**config.mk**
```make
export PLATFORM = asap7
export DESIGN_NAME = pipeline_ctrl
export DESIGN_NICKNAME = d
export VERILOG_FILES = /design/src/rtl/pipeline_ctrl.sv
export SDC_FILE = /design/constraint.sdc
export NUM_CORES = 1
export LEC_CHECK = 0
export BUFFER_PORTS_ARGS = -buffer_cell BUFx2_ASAP7_75t_R
export CAP_MARGIN = 20
export CORE_MARGIN = 0.75
export CORE_UTILIZATION = 38
export CORNER = TC
export CTS_BUF_LIST = BUFx16f_ASAP7_75t_R
export CTS_CLUSTER_SIZE = 40
export DETAILED_ROUTE_END_ITERATION = 8
export PLACE_DENSITY = 0.87
export SLEW_MARGIN = 0
export SYNTH_ARGS = -nofsm -noshare
export SYNTH_HDL_FRONTEND = slang
export SYNTH_SLANG_ARGS = --single-unit
export TNS_END_PERCENT = 10
```
**constraint.sdc**
```tcl
# times in ps, capacitances in fF
create_clock -name CLK -period 720 [get_ports CLK]
set_clock_uncertainty 10 [all_clocks]
set_input_delay 144 -clock CLK [delete_from_list [all_inputs] [get_ports CLK]]
set_output_delay 144 -clock CLK [all_outputs]
set_load 5 [all_outputs]
```
**src/rtl/pipeline_ctrl.sv**
```systemverilog
// Hazard/stall sequencer for the 5-stage RV32 pipeline: per-latch enable/flush and PC enable.
// Define PIPE_PERF_EN to build the saturating stall/flush performance counters.
module pipeline_ctrl #(
  parameter int REGBITS = 5
) (
  input  logic               CLK,
  input  logic               RST,
  input  logic               ihit,
  input  logic               dhit,
  input  logic               dREN_mem,
  input  logic               dWEN_mem,
  input  logic               halt_mem,
  input  logic               halt_wb,
  input  logic [REGBITS-1:0] rs1_id,
  input  logic [REGBITS-1:0] rs2_id,
  input  logic [REGBITS-1:0] rd_ex,
  input  logic               memtoreg_ex,
  input  logic               WEN_ex,
  input  logic               redirect_ex,
  output logic               pc_en,
  output logic               ifid_en,
  output logic               idex_en,
  output logic               exmem_en,
  output logic               memwb_en,
  output logic               ifid_flush,
  output logic               idex_flush,
  output logic               exmem_flush,
  output logic               memwb_flush,
  output logic               halted,
  output logic [31:0]        stall_cnt,
  output logic [31:0]        flush_cnt
);

  typedef enum logic [1:0] {RUN, DSTALL, DRAIN, HALTED} state_t;

  state_t r_state, w_next;
  logic   w_dpend, w_loaduse;

  assign w_dpend   = (dREN_mem | dWEN_mem) & ~dhit;
  assign w_loaduse = memtoreg_ex & WEN_ex & (rd_ex != '0) &
                     ((rd_ex == rs1_id) | (rd_ex == rs2_id));

  always_ff @(posedge CLK) begin
    if (RST) r_state <= RUN;
    else     r_state <= w_next;
  end

  always_comb begin
    w_next      = r_state;
    pc_en       = ihit;
    ifid_en     = 1'b1;
    idex_en     = 1'b1;
    exmem_en    = 1'b1;
    memwb_en    = 1'b1;
    ifid_flush  = 1'b0;
    idex_flush  = 1'b0;
    exmem_flush = 1'b0;
    memwb_flush = 1'b0;
    halted      = 1'b0;
    if (RST) begin
      w_next      = RUN;
      pc_en       = 1'b0;
      ifid_en     = 1'b0;
      idex_en     = 1'b0;
      exmem_en    = 1'b0;
      memwb_en    = 1'b0;
      ifid_flush  = 1'b1;
      idex_flush  = 1'b1;
      exmem_flush = 1'b1;
      memwb_flush = 1'b1;
    end else if (r_state == HALTED || halt_wb) begin
      // halt reaching WB freezes everything, ahead of any hazard
      w_next   = HALTED;
      pc_en    = 1'b0;
      ifid_en  = 1'b0;
      idex_en  = 1'b0;
      exmem_en = 1'b0;
      memwb_en = 1'b0;
      halted   = (r_state == HALTED);
    end else if (r_state == DRAIN) begin
      pc_en      = 1'b0;
      ifid_flush = 1'b1;
    end else if (w_dpend) begin
      w_next      = DSTALL;
      pc_en       = 1'b0;
      ifid_en     = 1'b0;
      idex_en     = 1'b0;
      exmem_en    = 1'b0;
      memwb_flush = 1'b1;
    end else begin
      // RUN, or the dhit cycle of DSTALL: a held-off redirect is honoured here
      w_next = (r_state == RUN && halt_mem) ? DRAIN : RUN;
      if (redirect_ex) begin
        pc_en      = 1'b1;
        ifid_flush = 1'b1;
        idex_flush = 1'b1;
      end else if (w_loaduse) begin
        pc_en      = 1'b0;
        ifid_en    = 1'b0;
        idex_flush = 1'b1;
      end else if (!ihit) begin
        pc_en      = 1'b0;
        ifid_flush = 1'b1;
      end
    end
  end

`ifdef PIPE_PERF_EN
  logic [31:0] r_stall_cnt, r_flush_cnt;
  logic        w_any_flush;

  assign w_any_flush = ifid_flush | idex_flush | exmem_flush | memwb_flush;

  always_ff @(posedge CLK) begin
    if (RST) begin
      r_stall_cnt <= '0;
      r_flush_cnt <= '0;
    end else begin
      if (!pc_en && r_state != HALTED && r_stall_cnt != '1) r_stall_cnt <= r_stall_cnt + 32'd1;
      if (w_any_flush && r_flush_cnt != '1)                 r_flush_cnt <= r_flush_cnt + 32'd1;
    end
  end

  assign stall_cnt = r_stall_cnt;
  assign flush_cnt = r_flush_cnt;
`else
  assign stall_cnt = '0;
  assign flush_cnt = '0;
`endif

endmodule
```
==> results of run 1 <==
-- report_power, final --
group	switching, mW	total, mW	internal [mW]
Combinational	0.0171	0.0238	0.00668
Clock	0.00433	0.0329	0.0286
Sequential	0.000355	0.00401	0.00366
Total	0.0218	0.0608	0.0389
-- stage by stage --
step / util / hold WS, ps / total power [mW]
final: 0.487 / 63.8 / 0.0608
after global routing: 0.487 / 67.0 / 0.0625
after CTS: 0.487 / 65.2 / 0.0608
after detailed placement: 0.451 / 65.7 / 0.0276
after global placement: 0.451 / 64.8 / 0.0276
after floorplan: - / 59.2 / 0.0290
-- area by class of cell --
| cell class | count | area share |
|---|---|---|
| flip-flops and latches | 2 | 0.0450 |
| tie cells | 64 | 0.216 |
| repair buffers | 35 | 0.197 |
| clock buffers | 3 | 0.0742 |
| well taps | 38 | 0.0855 |
| inverters | 6 | 0.0202 |
| multi-input cells | 40 | 0.362 |
-- worst max-delay path by stage --
| stage | start | endpoint | slack [ps] | cells after the start |
|---|---|---|---|---|
| after floorplan | rs1_id[3] | ifid_flush | 282 | 4 |
| after global placement | rd_ex[1] | ifid_flush | 239 | 6 |
| after detailed placement | rd_ex[0] | ifid_flush | 239 | 6 |
| after CTS | rd_ex[0] | ifid_flush | 239 | 6 |
| after global routing | rd_ex[0] | ifid_flush | 233 | 6 |
| final | rd_ex[1] | ifid_flush | 239 | 6 |
-- worst register-to-register path: cells and delay by family, from the launching register on --
| kind | cells | stage delay, ps |
|---|---|---|
| compound gates | 1 | 37 |
| flops | 1 | 60 |
| simple gates | 2 | 65 |
| buf+inv | 1 | 10 |
-- per-layer routing --
layer	vias to the layer above	global-route usage	part of all wire
M7	-	0	0
M3	112	0.0780	0.37
M6	0	0	0
M2	348	0.0756	0.26
M5	0	0.0578	0.18
M1	314	-	-
M4	55	0.0382	0.19
-- kinds of logic after synthesis --
logic type / count (synthesis)
AND/OR/NAND/NOR: 18
XOR/XNOR: 10
buffers and inverters: 72
other: 1
AO/OA/AOI/OAI: 12
flip-flops: 2
-- layout by cell type, fill, tap and decap left out --
cell      count
AND2x2        2
OA21x2        3
NAND2x1       1
OR3x1         3
BUFx16f       3
XOR2x1        1
OAI21x1       1
AND3x1        2
OR5x1         3
AO21x1        2
OR2x2         1
OR4x1         3
OA211x2       4
INVx1         6
BUFx2        35
NAND3x1       1
TIELOx1      64
NOR2x1        2
DFFHQNx1      2
AOI21x1       2
XOR2x2        9
==> results.py, run 1 <==
metrics = {
    "run_status": {
        "status": "complete, no violations",
    },
    "layout": {
        "area_delta_synth_final_pct": 24.7,
        "regArea_um2": 0.583,
        "largest-register": "r_state",
        "largest_register_ff_count": 2,
        "fin_area_um2": 13.0,
        "layout.cells.non_filler": 188,
        "top_regs": "r_state: 2 flops",
        "drive_gt1_frac": 0.380,
        "nNetsFinal": 178,
        "multiInputGateArea_um2": 4.69,
        "nFillCells": 177,
        "antenna_cells": 0,
    },
    "yosys": {
        "synth_compound_area_frac": 0.125,
        "yosys.area_share.xor_xnor": 0.156,
        "synth_fa_ha_area_frac": 0,
        "synth-async-reset-ratio": 0,
        "yosysUniqueCellTypes": 20,
        "ys.flop_type": "DFFHQNx1",
        "yosys.area_share.simple": 0.171,
        "netlist_instances": 115,
        "syn_area_per_cell_um2": 0.0904,
        "synth_comb_area_leader": "buffers and inverters",
        "yosys_warnings": 1,
        "synth_seq_cells": 2,
        "synthTopCellsByCount": "BUFx2, XOR2x2, INVx1, OA211x2",
        "synthesis.area_um2": 10.4,
        "yosysSeqAreaShare": 0.0561,
        "synth_top_area_share": 0.463,
        "synth_most_common_cell": "BUFx2",
        "yosysTopAreaCell": "BUFx2",
        "synth.area.top_cells": "BUFx2, XOR2x2, DFFHQNx1",
    },
    "cts": {
        "cts_tree": "built",
        "cts_max_path_buffers": 2,
        "hold_buffers": 0,
        "clock_latency_ps": 33,
        "clkSinkCount": 2,
        "clk_root_buffer_cell": "BUFx16f",
        "htreeDepth": 1,
        "clkSlewWorstSetupHoldPaths_ps": 6,
        "cts_setup_buffers": 0,
        "numCtsBuffers": 3,
        "cts_resized": 0,
    },
    "worst_setup_path": {
        "timing.rr.start": "r_state[0]",
        "cp_num_buf_inv": 2,
        "reg2reg_slack_ps": 525,
        "cp.arrival_ps": 327,
        "path_delay_family": "simple AND/OR/NAND/NOR gates",
        "slowest_stage": "OR5x1",
        "crit_top_cell": "BUFx2",
        "critPathMaxStageDelay_ps": 50,
        "cp_max_fo": 3,
        "crit_path_start_kind": "input port",
        "worstPathCellList": "BUFx2, XOR2x1, OR5x1, AND2x2, OA211x2, BUFx2",
        "cp-end-kind": "primary output",
        "criticalPathCategory": "input port to primary output",
        "crit_required_ps": 566,
        "r2r_end": "r_state[0]",
        "rr_worst_depth": 4,
    },
    "timing": {
        "rsz0062_at_grt": "false",
        "slew_headroom": 0.876,
        "worst_slew_pin_slew_ps": 39.6,
        "final-max-slew-violation-count": 0,
        "fmax_mhz": 2080,
        "hold_violations": 0,
        "setup_viol": 0,
        "min_period_ps": 481,
        "final.setup.worst_slack_ps": 239,
        "setup_tns_ps": 0,
        "period_share": 0.668,
    },
    "floorplan": {
        "core_um2": 26.6,
        "num_io_pins": 100,
        "initial_core_util": 0.391,
        "die_y_um": 6.73,
        "die_area_um2": 45.3,
        "rows": 19,
        "die_w_um": 6.73,
    },
    "power": {
        "irDropWorstVdd_mv": 4.42,
        "power_density_mw_per_mm2": 4690,
        "power.leakage_nw": 8.53,
    },
    "worst_hold_path": {
        "whs_path_depth": 2,
        "hold_class": "flip-flop to flip-flop",
        "hold_end": "r_state[1]",
        "hp-start": "r_state[0]",
    },
    "flow_run": {
        "cap_viol_max_count": 0,
    },
    "route": {
        "drt-initial-drc-count": 11,
        "viasPerCell": 4.41,
        "routed-wl-m3_um": 74,
        "antenna_left": 0,
        "wirelength_um": 200,
        "num_vias": 829,
        "drc": 0,
        "wl_per_cell_um": 1.06,
        "m4WireLength_um": 38,
        "wl_m2_um": 52,
        "drtPass1Iterations": 2,
    },
    "placed_design": {
        "pre_cts_ws_ps": 239,
        "dp_hpwl_um": 189,
        "place_congestion": 0.467,
        "dpl_cell_area_um2": 12.0,
        "dp.cells": 185,
        "portBuffers": 35,
    },
    "grt": {
        "grt_pass1_wl_um": 278,
        "first_global_vias": 841,
        "grt_util_all_layers": 0.0490,
        "grt_start_max_net_pins": 9,
        "grt_remaining_overflow": 0,
    },
}
No activity file was read; power rests on OpenSTA's default activity.
==> inputs of run 2 (changes only) <==
--- a/config.mk
+++ b/config.mk
@@ -8,12 +8,12 @@
 export BUFFER_PORTS_ARGS = -buffer_cell BUFx2_ASAP7_75t_R
 export CAP_MARGIN = 20
 export CORE_MARGIN = 0.75
-export CORE_UTILIZATION = 38
+export CORE_UTILIZATION = 35
 export CORNER = TC
 export CTS_BUF_LIST = BUFx16f_ASAP7_75t_R
 export CTS_CLUSTER_SIZE = 40
 export DETAILED_ROUTE_END_ITERATION = 8
-export PLACE_DENSITY = 0.87
+export PLACE_DENSITY = 0.81
 export SLEW_MARGIN = 0
 export SYNTH_ARGS = -nofsm -noshare
 export SYNTH_HDL_FRONTEND = slang
==> constraint.sdc (replaced) <==
# times in ps, capacitances in fF
create_clock -name CLK -period 480 [get_ports CLK]
set_clock_uncertainty 10 [all_clocks]
set_input_delay 96 -clock CLK [delete_from_list [all_inputs] [get_ports CLK]]
set_output_delay 96 -clock CLK [all_outputs]
set_load 5 [all_outputs]
==> run 2 against run 1 <==
Against the previous run:
- sequential share of layout area did not move
- die area is 6.6% higher
- non-clock buffer count did not move
- sequential cell count unchanged
- combinational power up 50%
- cell count is the same
- power increased by 50%
- routed wire length is 4.5% higher
==> results.py, run 2 (synthesis gave the netlist of run 1 again) <==
metrics = {
    "layout": {
        "largest-register": "r_state",
        "area_delta_synth_final_pct": 24.7,
        "layout_common_cells": "TIELOx1, BUFx2, XOR2x2",
        "largest_register_ff_count": 2,
        "nFillCells": 159,
        "multiInputGateArea_um2": 4.69,
        "top_regs": "r_state: 2 flops",
        "final_util": 0.468,
        "regArea_um2": 0.583,
        "final_common_cell": "TIELOx1",
        "drive_gt1_frac": 0.380,
        "antenna_cells": 0,
        "nNetsFinal": 178,
    },
    "timing": {
        "slew_headroom": 0.874,
        "worst_hold_slack_ps": 64.6,
        "hold_violations": 0,
        "final-max-slew-violation-count": 0,
        "rsz0062_at_grt": "false",
        "fmax_mhz": 2600,
        "setup_tns_ps": 0,
        "worst_slew_pin_slew_ps": 40.4,
        "setup_viol": 0,
        "min_period_ps": 385,
        "final.setup.worst_slack_ps": 94.7,
        "period_share": 0.803,
    },
    "worst_setup_path": {
        "timing.rr.start": "r_state[0]",
        "worstPathCellList": "BUFx2, XOR2x1, OR5x1, AND2x2, OA211x2, BUFx2",
        "slowest_stage": "OR5x1",
        "cp.arrival_ps": 279,
        "cp_max_fo": 3,
        "reg2reg_slack_ps": 285,
        "rr_worst_depth": 4,
        "path_delay_family": "simple AND/OR/NAND/NOR gates",
        "critPathMaxStageDelay_ps": 50,
        "crit_required_ps": 374,
        "r2r_end": "r_state[0]",
        "crit_top_cell": "BUFx2",
        "cp_num_buf_inv": 2,
        "cp-end-kind": "primary output",
        "crit_path_start_kind": "input port",
        "criticalPathCategory": "input port to primary output",
    },
    "route": {
        "wl_per_cell_um": 1.11,
        "drt-initial-drc-count": 16,
        "wirelength_um": 209,
        "drc": 0,
        "num_vias": 796,
        "antenna_left": 0,
        "viasPerCell": 4.23,
        "drtPass1Iterations": 2,
    },
    "cts": {
        "clkSlewWorstSetupHoldPaths_ps": 6,
        "cts_max_path_buffers": 2,
        "clk_root_buffer_cell": "BUFx16f",
        "hold_buffers": 0,
        "clkSinkCount": 2,
        "cts_resized": 0,
        "numCtsBuffers": 3,
        "htreeDepth": 1,
        "cts_setup_buffers": 0,
        "clock_latency_ps": 33,
        "cts_tree": "built",
    },
    "worst_hold_path": {
        "hold_end": "r_state[1]",
        "hold_class": "flip-flop to flip-flop",
        "whs_path_depth": 2,
        "hp-start": "r_state[0]",
    },
    "floorplan": {
        "die_area_um2": 48.3,
        "die_w_um": 6.95,
        "initial_core_util": 0.375,
        "rows": 19,
        "core_um2": 27.7,
        "num_io_pins": 100,
        "die_y_um": 6.95,
    },
    "placed_design": {
        "portBuffers": 35,
        "dp_hpwl_um": 196,
        "pre_cts_ws_ps": 94.0,
        "place_congestion": 0.475,
    },
    "flow_run": {
        "cap_viol_max_count": 0,
    },
    "run_status": {
        "status": "complete, no violations",
    },
    "grt": {
        "grt_start_max_net_pins": 9,
        "grt_remaining_overflow": 0,
        "first_global_vias": 930,
        "grt_pass1_wl_um": 343,
        "grt_util_all_layers": 0.0536,
    },
    "power": {
        "power.leakage_nw": 8.53,
        "power_density_mw_per_mm2": 7030,
        "p_total_uw": 91.1,
        "irDropWorstVdd_mv": 5.04,
    },
}
[run 2: cell counts in the layout (fill, tap and decap cells not counted)]
Identical to the previous run, type by type.
[run 2: worst max path at each step]
stage,startpoint,endpoint,slack (ps),cells after the start
2_1_floorplan,rs1_id[3],ifid_flush,138,4
3_3_place_gp,rd_ex[1],ifid_flush,94,6
3_5_place_dp,rd_ex[1],ifid_flush,94,6
4_1_cts,rd_ex[1],ifid_flush,94,6
5_1_grt,rd_ex[4],ifid_flush,90,6
6_report,rd_ex[1],ifid_flush,95,6
[run 2: per-layer routing]
| layer | part of all wire | vias up | track usage | wire length [um] |
|---|---|---|---|---|
| M4 | 0.14 | 53 | 0.0393 | 30 |
| M6 | 0 | 0 | 0 | 0 |
| M5 | 0.20 | 0 | 0.0628 | 41 |
| M3 | 0.34 | 104 | 0.0806 | 71 |
| M2 | 0.32 | 326 | 0.0910 | 66 |
| M7 | 0 | - | 0 | 0 |
| M1 | - | 313 | - | - |
[run 2: layout make-up]
class / count / area share
Clock buffer: 3 / 0.0742
Sequential cell: 2 / 0.0450
Tap cell: 38 / 0.0855
Multi-Input combinational cell: 40 / 0.362
Tie cell: 64 / 0.216
Timing Repair Buffer: 35 / 0.197
Inverter: 6 / 0.0202
[run 2: tightest hold or removal path: cells and delay by family, from the launching register on]
family	cells	cell delay [ps]
AOI/OAI and AO/OA	1	9
DFF	1	56
and+or+nand+nor	1	20
[run 2: through the flow]
step | instance area (um^2) | std cells
after CTS | 13.0 | 188
after global placement | 12.0 | 185
after global routing | 13.0 | 188
after floorplan | 13.2 | 178
after detailed placement | 12.0 | 185
final | 13.0 | 188
[run 2: power by group]
part | total [mW] | switching (mW) | internal (mW)
Clock | 0.0494 | 0.00647 | 0.0429
Combinational | 0.0357 | 0.0256 | 0.0100
Sequential | 0.00603 | 0.000546 | 0.00549
Total | 0.0911 | 0.0326 | 0.0584
==> inputs of run 3 (changes only) <==
--- a/config.mk
+++ b/config.mk
@@ -5,15 +5,16 @@
 export SDC_FILE = /design/constraint.sdc
 export NUM_CORES = 1
 export LEC_CHECK = 0
+export ABC_AREA = 1
 export BUFFER_PORTS_ARGS = -buffer_cell BUFx2_ASAP7_75t_R
 export CAP_MARGIN = 20
 export CORE_MARGIN = 0.75
-export CORE_UTILIZATION = 35
+export CORE_UTILIZATION = 32
 export CORNER = TC
 export CTS_BUF_LIST = BUFx16f_ASAP7_75t_R
 export CTS_CLUSTER_SIZE = 40
 export DETAILED_ROUTE_END_ITERATION = 8
-export PLACE_DENSITY = 0.81
+export PLACE_DENSITY = 0.77
 export SLEW_MARGIN = 0
 export SYNTH_ARGS = -nofsm -noshare
 export SYNTH_HDL_FRONTEND = slang
==> constraint.sdc (replaced) <==
# times in ps, capacitances in fF
create_clock -name CLK -period 350 [get_ports CLK]
set_clock_uncertainty 10 [all_clocks]
set_input_delay 70 -clock CLK [delete_from_list [all_inputs] [get_ports CLK]]
set_output_delay 70 -clock CLK [all_outputs]
set_load 5 [all_outputs]
==> run 3 against run 2 <==
Against the previous run:
- first-iteration DRC count down 75%
- hold slack got worse by 6.5 ps
- synthesized area is 5.3% higher
- cell count is 3.7% higher
- largest cell class unchanged
==> results.py, run 3 <==
metrics = {
    "layout": {
        "layout_common_cells": "TIELOx1, BUFx2, OAI21x1",
        "final_common_cell": "TIELOx1",
        "drive_gt1_frac": 0.359,
        "top_regs": "r_state: 2 flops",
        "largest-register": "r_state",
        "nNetsFinal": 181,
        "antenna_cells": 0,
        "largest_register_ff_count": 2,
        "final_util": 0.412,
        "area_delta_synth_final_pct": 24.5,
    },
    "cts": {
        "htreeDepth": 1,
        "cts_resized": 0,
        "cts_tree": "built",
        "clkSlewWorstSetupHoldPaths_ps": 6,
        "cts_max_path_buffers": 2,
        "clkSinkCount": 2,
        "hold_buffers": 0,
        "numCtsBuffers": 3,
        "clock_latency_ps": 33,
        "clk_root_buffer_cell": "BUFx16f",
        "cts_setup_buffers": 0,
    },
    "yosys": {
        "syn_area_per_cell_um2": 0.0928,
        "netlist_instances": 118,
        "ys.flop_type": "DFFHQNx1",
        "synth.area.top_cells": "BUFx2, XNOR2x1, OAI21x1",
        "synth_most_common_cell": "BUFx2",
        "yosysTopAreaCell": "BUFx2",
        "yosysUniqueCellTypes": 21,
        "yosysSeqAreaShare": 0.0533,
        "synthTopCellsByCount": "BUFx2, OAI21x1",
        "synthesis.area_um2": 11.0,
        "yosys_warnings": 1,
        "synth_seq_cells": 2,
        "synth-async-reset-ratio": 0,
        "synth_top_area_share": 0.439,
    },
    "timing": {
        "fmax_mhz": 3140,
        "worst_slew_pin_slew_ps": 51.3,
        "setup_viol": 0,
        "slew_headroom": 0.840,
        "min_period_ps": 319,
        "rsz0062_at_grt": "false",
        "final-max-slew-violation-count": 0,
        "hold_violations": 0,
        "setup_tns_ps": 0,
        "period_share": 0.911,
    },
    "worst_setup_path": {
        "cp.arrival_ps": 239,
        "cp_num_buf_inv": 2,
        "crit_required_ps": 270,
        "worstPathCellList": "BUFx2, XNOR2x2, NAND3x1, NOR2x1, OAI21x1, AND2x2, OAI21x1, BUFx2",
        "slowest_stage": "XNOR2x2",
        "path_delay_family": "simple AND/OR/NAND/NOR gates",
        "timing.rr.start": "r_state[1]",
        "reg2reg_slack_ps": 174,
        "criticalPathCategory": "input port to primary output",
        "cp-end-kind": "primary output",
        "startpoint": "rd_ex[4]",
        "cp_max_fo": 3,
        "rr_worst_depth": 4,
        "r2r_end": "r_state[1]",
        "critPathMaxStageDelay_ps": 37,
        "crit_path_start_kind": "input port",
    },
    "floorplan": {
        "rows": 21,
        "die_w_um": 7.35,
        "num_io_pins": 100,
        "die_area_um2": 54.0,
        "core_um2": 33.1,
        "die_y_um": 7.35,
        "initial_core_util": 0.331,
    },
    "placed_design": {
        "portBuffers": 35,
        "place_congestion": 0.474,
        "dp_hpwl_um": 193,
    },
    "power": {
        "p_int_uw": 80.0,
        "p_clk_frac": 0.532,
        "irDropWorstVdd_mv": 7.34,
        "p_total_uw": 128,
        "p_switching_uw": 47.6,
        "power.leakage_nw": 8.64,
        "power_frac_seq": 0.063,
        "power_density_mw_per_mm2": 9350,
        "sw_frac_of_total": 0.373,
        "combPwrFrac": 0.405,
    },
    "route": {
        "drc": 0,
        "drt-initial-drc-count": 4,
        "num_vias": 778,
        "top_layer_used": "M5",
        "wirelength_um": 194,
        "drtPass1Iterations": 2,
        "antenna_left": 0,
        "m4WireLength_um": 38,
        "wl_per_cell_um": 0.995,
        "routed-wl-m3_um": 61,
        "viasPerCell": 3.99,
        "wl_m2_um": 53,
    },
    "grt": {
        "grt_start_max_net_pins": 6,
        "first_global_vias": 883,
        "grt_util_all_layers": 0.0404,
        "grt_remaining_overflow": 0,
        "grt_pass1_wl_um": 286,
    },
    "worst_hold_path": {
        "whs_path_depth": 3,
        "hold_class": "input port to flip-flop",
        "hp-start": "halt_mem",
        "hold_end": "r_state[1]",
    },
    "run_status": {
        "status": "complete, no violations",
    },
    "flow_run": {
        "cap_viol_max_count": 0,
    },
}
run 3: cell type report:
cell class | instances | area, um^2
tie | 64 | 2.80
multi-input combinational | 44 | 5.29
inverter | 5 | 0.219
clock buffer | 3 | 0.962
tap | 42 | 1.22
fill | 213 | 19.4
timing repair buffer | 35 | 2.55
sequential | 2 | 0.583
run 3: metal layers:
metal | global-route usage | vias up
M7 | 0 | -
M6 | 0 | 0
M5 | 0.0528 | 0
M4 | 0.0292 | 52
M3 | 0.0660 | 104
M2 | 0.0587 | 321
M1 | - | 301
run 3: worst reg2reg max path, stage delays in order (launching register included):
cell      delay [ps]
DFFHQNx1          57
INVx1             26
AO21x1            36
OAI21x1           18
NOR2x1            13
run 3: kinds of logic (layout without fill, tap and decap cells):
| group | count (synthesis) | after routing | synth area share |
|---|---|---|---|
| simple gates | 20 | 20 | 0.184 |
| xor+xnor | 10 | 10 | 0.153 |
| compound gates | 14 | 14 | 0.146 |
| other cells | 1 | 64 | 0.00399 |
| flops | 2 | 2 | 0.0533 |
| buf+inv | 71 | 43 | 0.459 |
run 3: worst max path at each step:
stage / end / slack [ps] / depth (start not counted)
2_1_floorplan: idex_en / 52 / 5
3_3_place_gp: idex_flush / 31 / 8
3_5_place_dp: idex_flush / 30 / 8
4_1_cts: idex_flush / 30 / 8
5_1_grt: idex_flush / 24 / 8
6_report: idex_flush / 31 / 8
run 3: power groups by stage:
stage / sequential (mW) / clock, mW / combinational, mW
floorplan: 0.00810 / 0 / 0.0541
global placement: 0.00813 / 0 / 0.0512
detailed placement: 0.00815 / 0 / 0.0513
CTS: 0.00805 / 0.0680 / 0.0514
global route: 0.00807 / 0.0691 / 0.0537
finish: 0.00805 / 0.0679 / 0.0516
run 3: per-stage QoR:
step	std cells	hold WS (ps)	setup WS (ps)	area, um^2
after floorplan	181	56.4	51.6	13.7
after global placement	192	59.1	30.7	12.7
after detailed placement	192	59.4	30.3	12.7
after CTS	195	58.3	30.1	13.6
after global routing	195	60.8	24.2	13.6
final	195	58.1	31.2	13.6
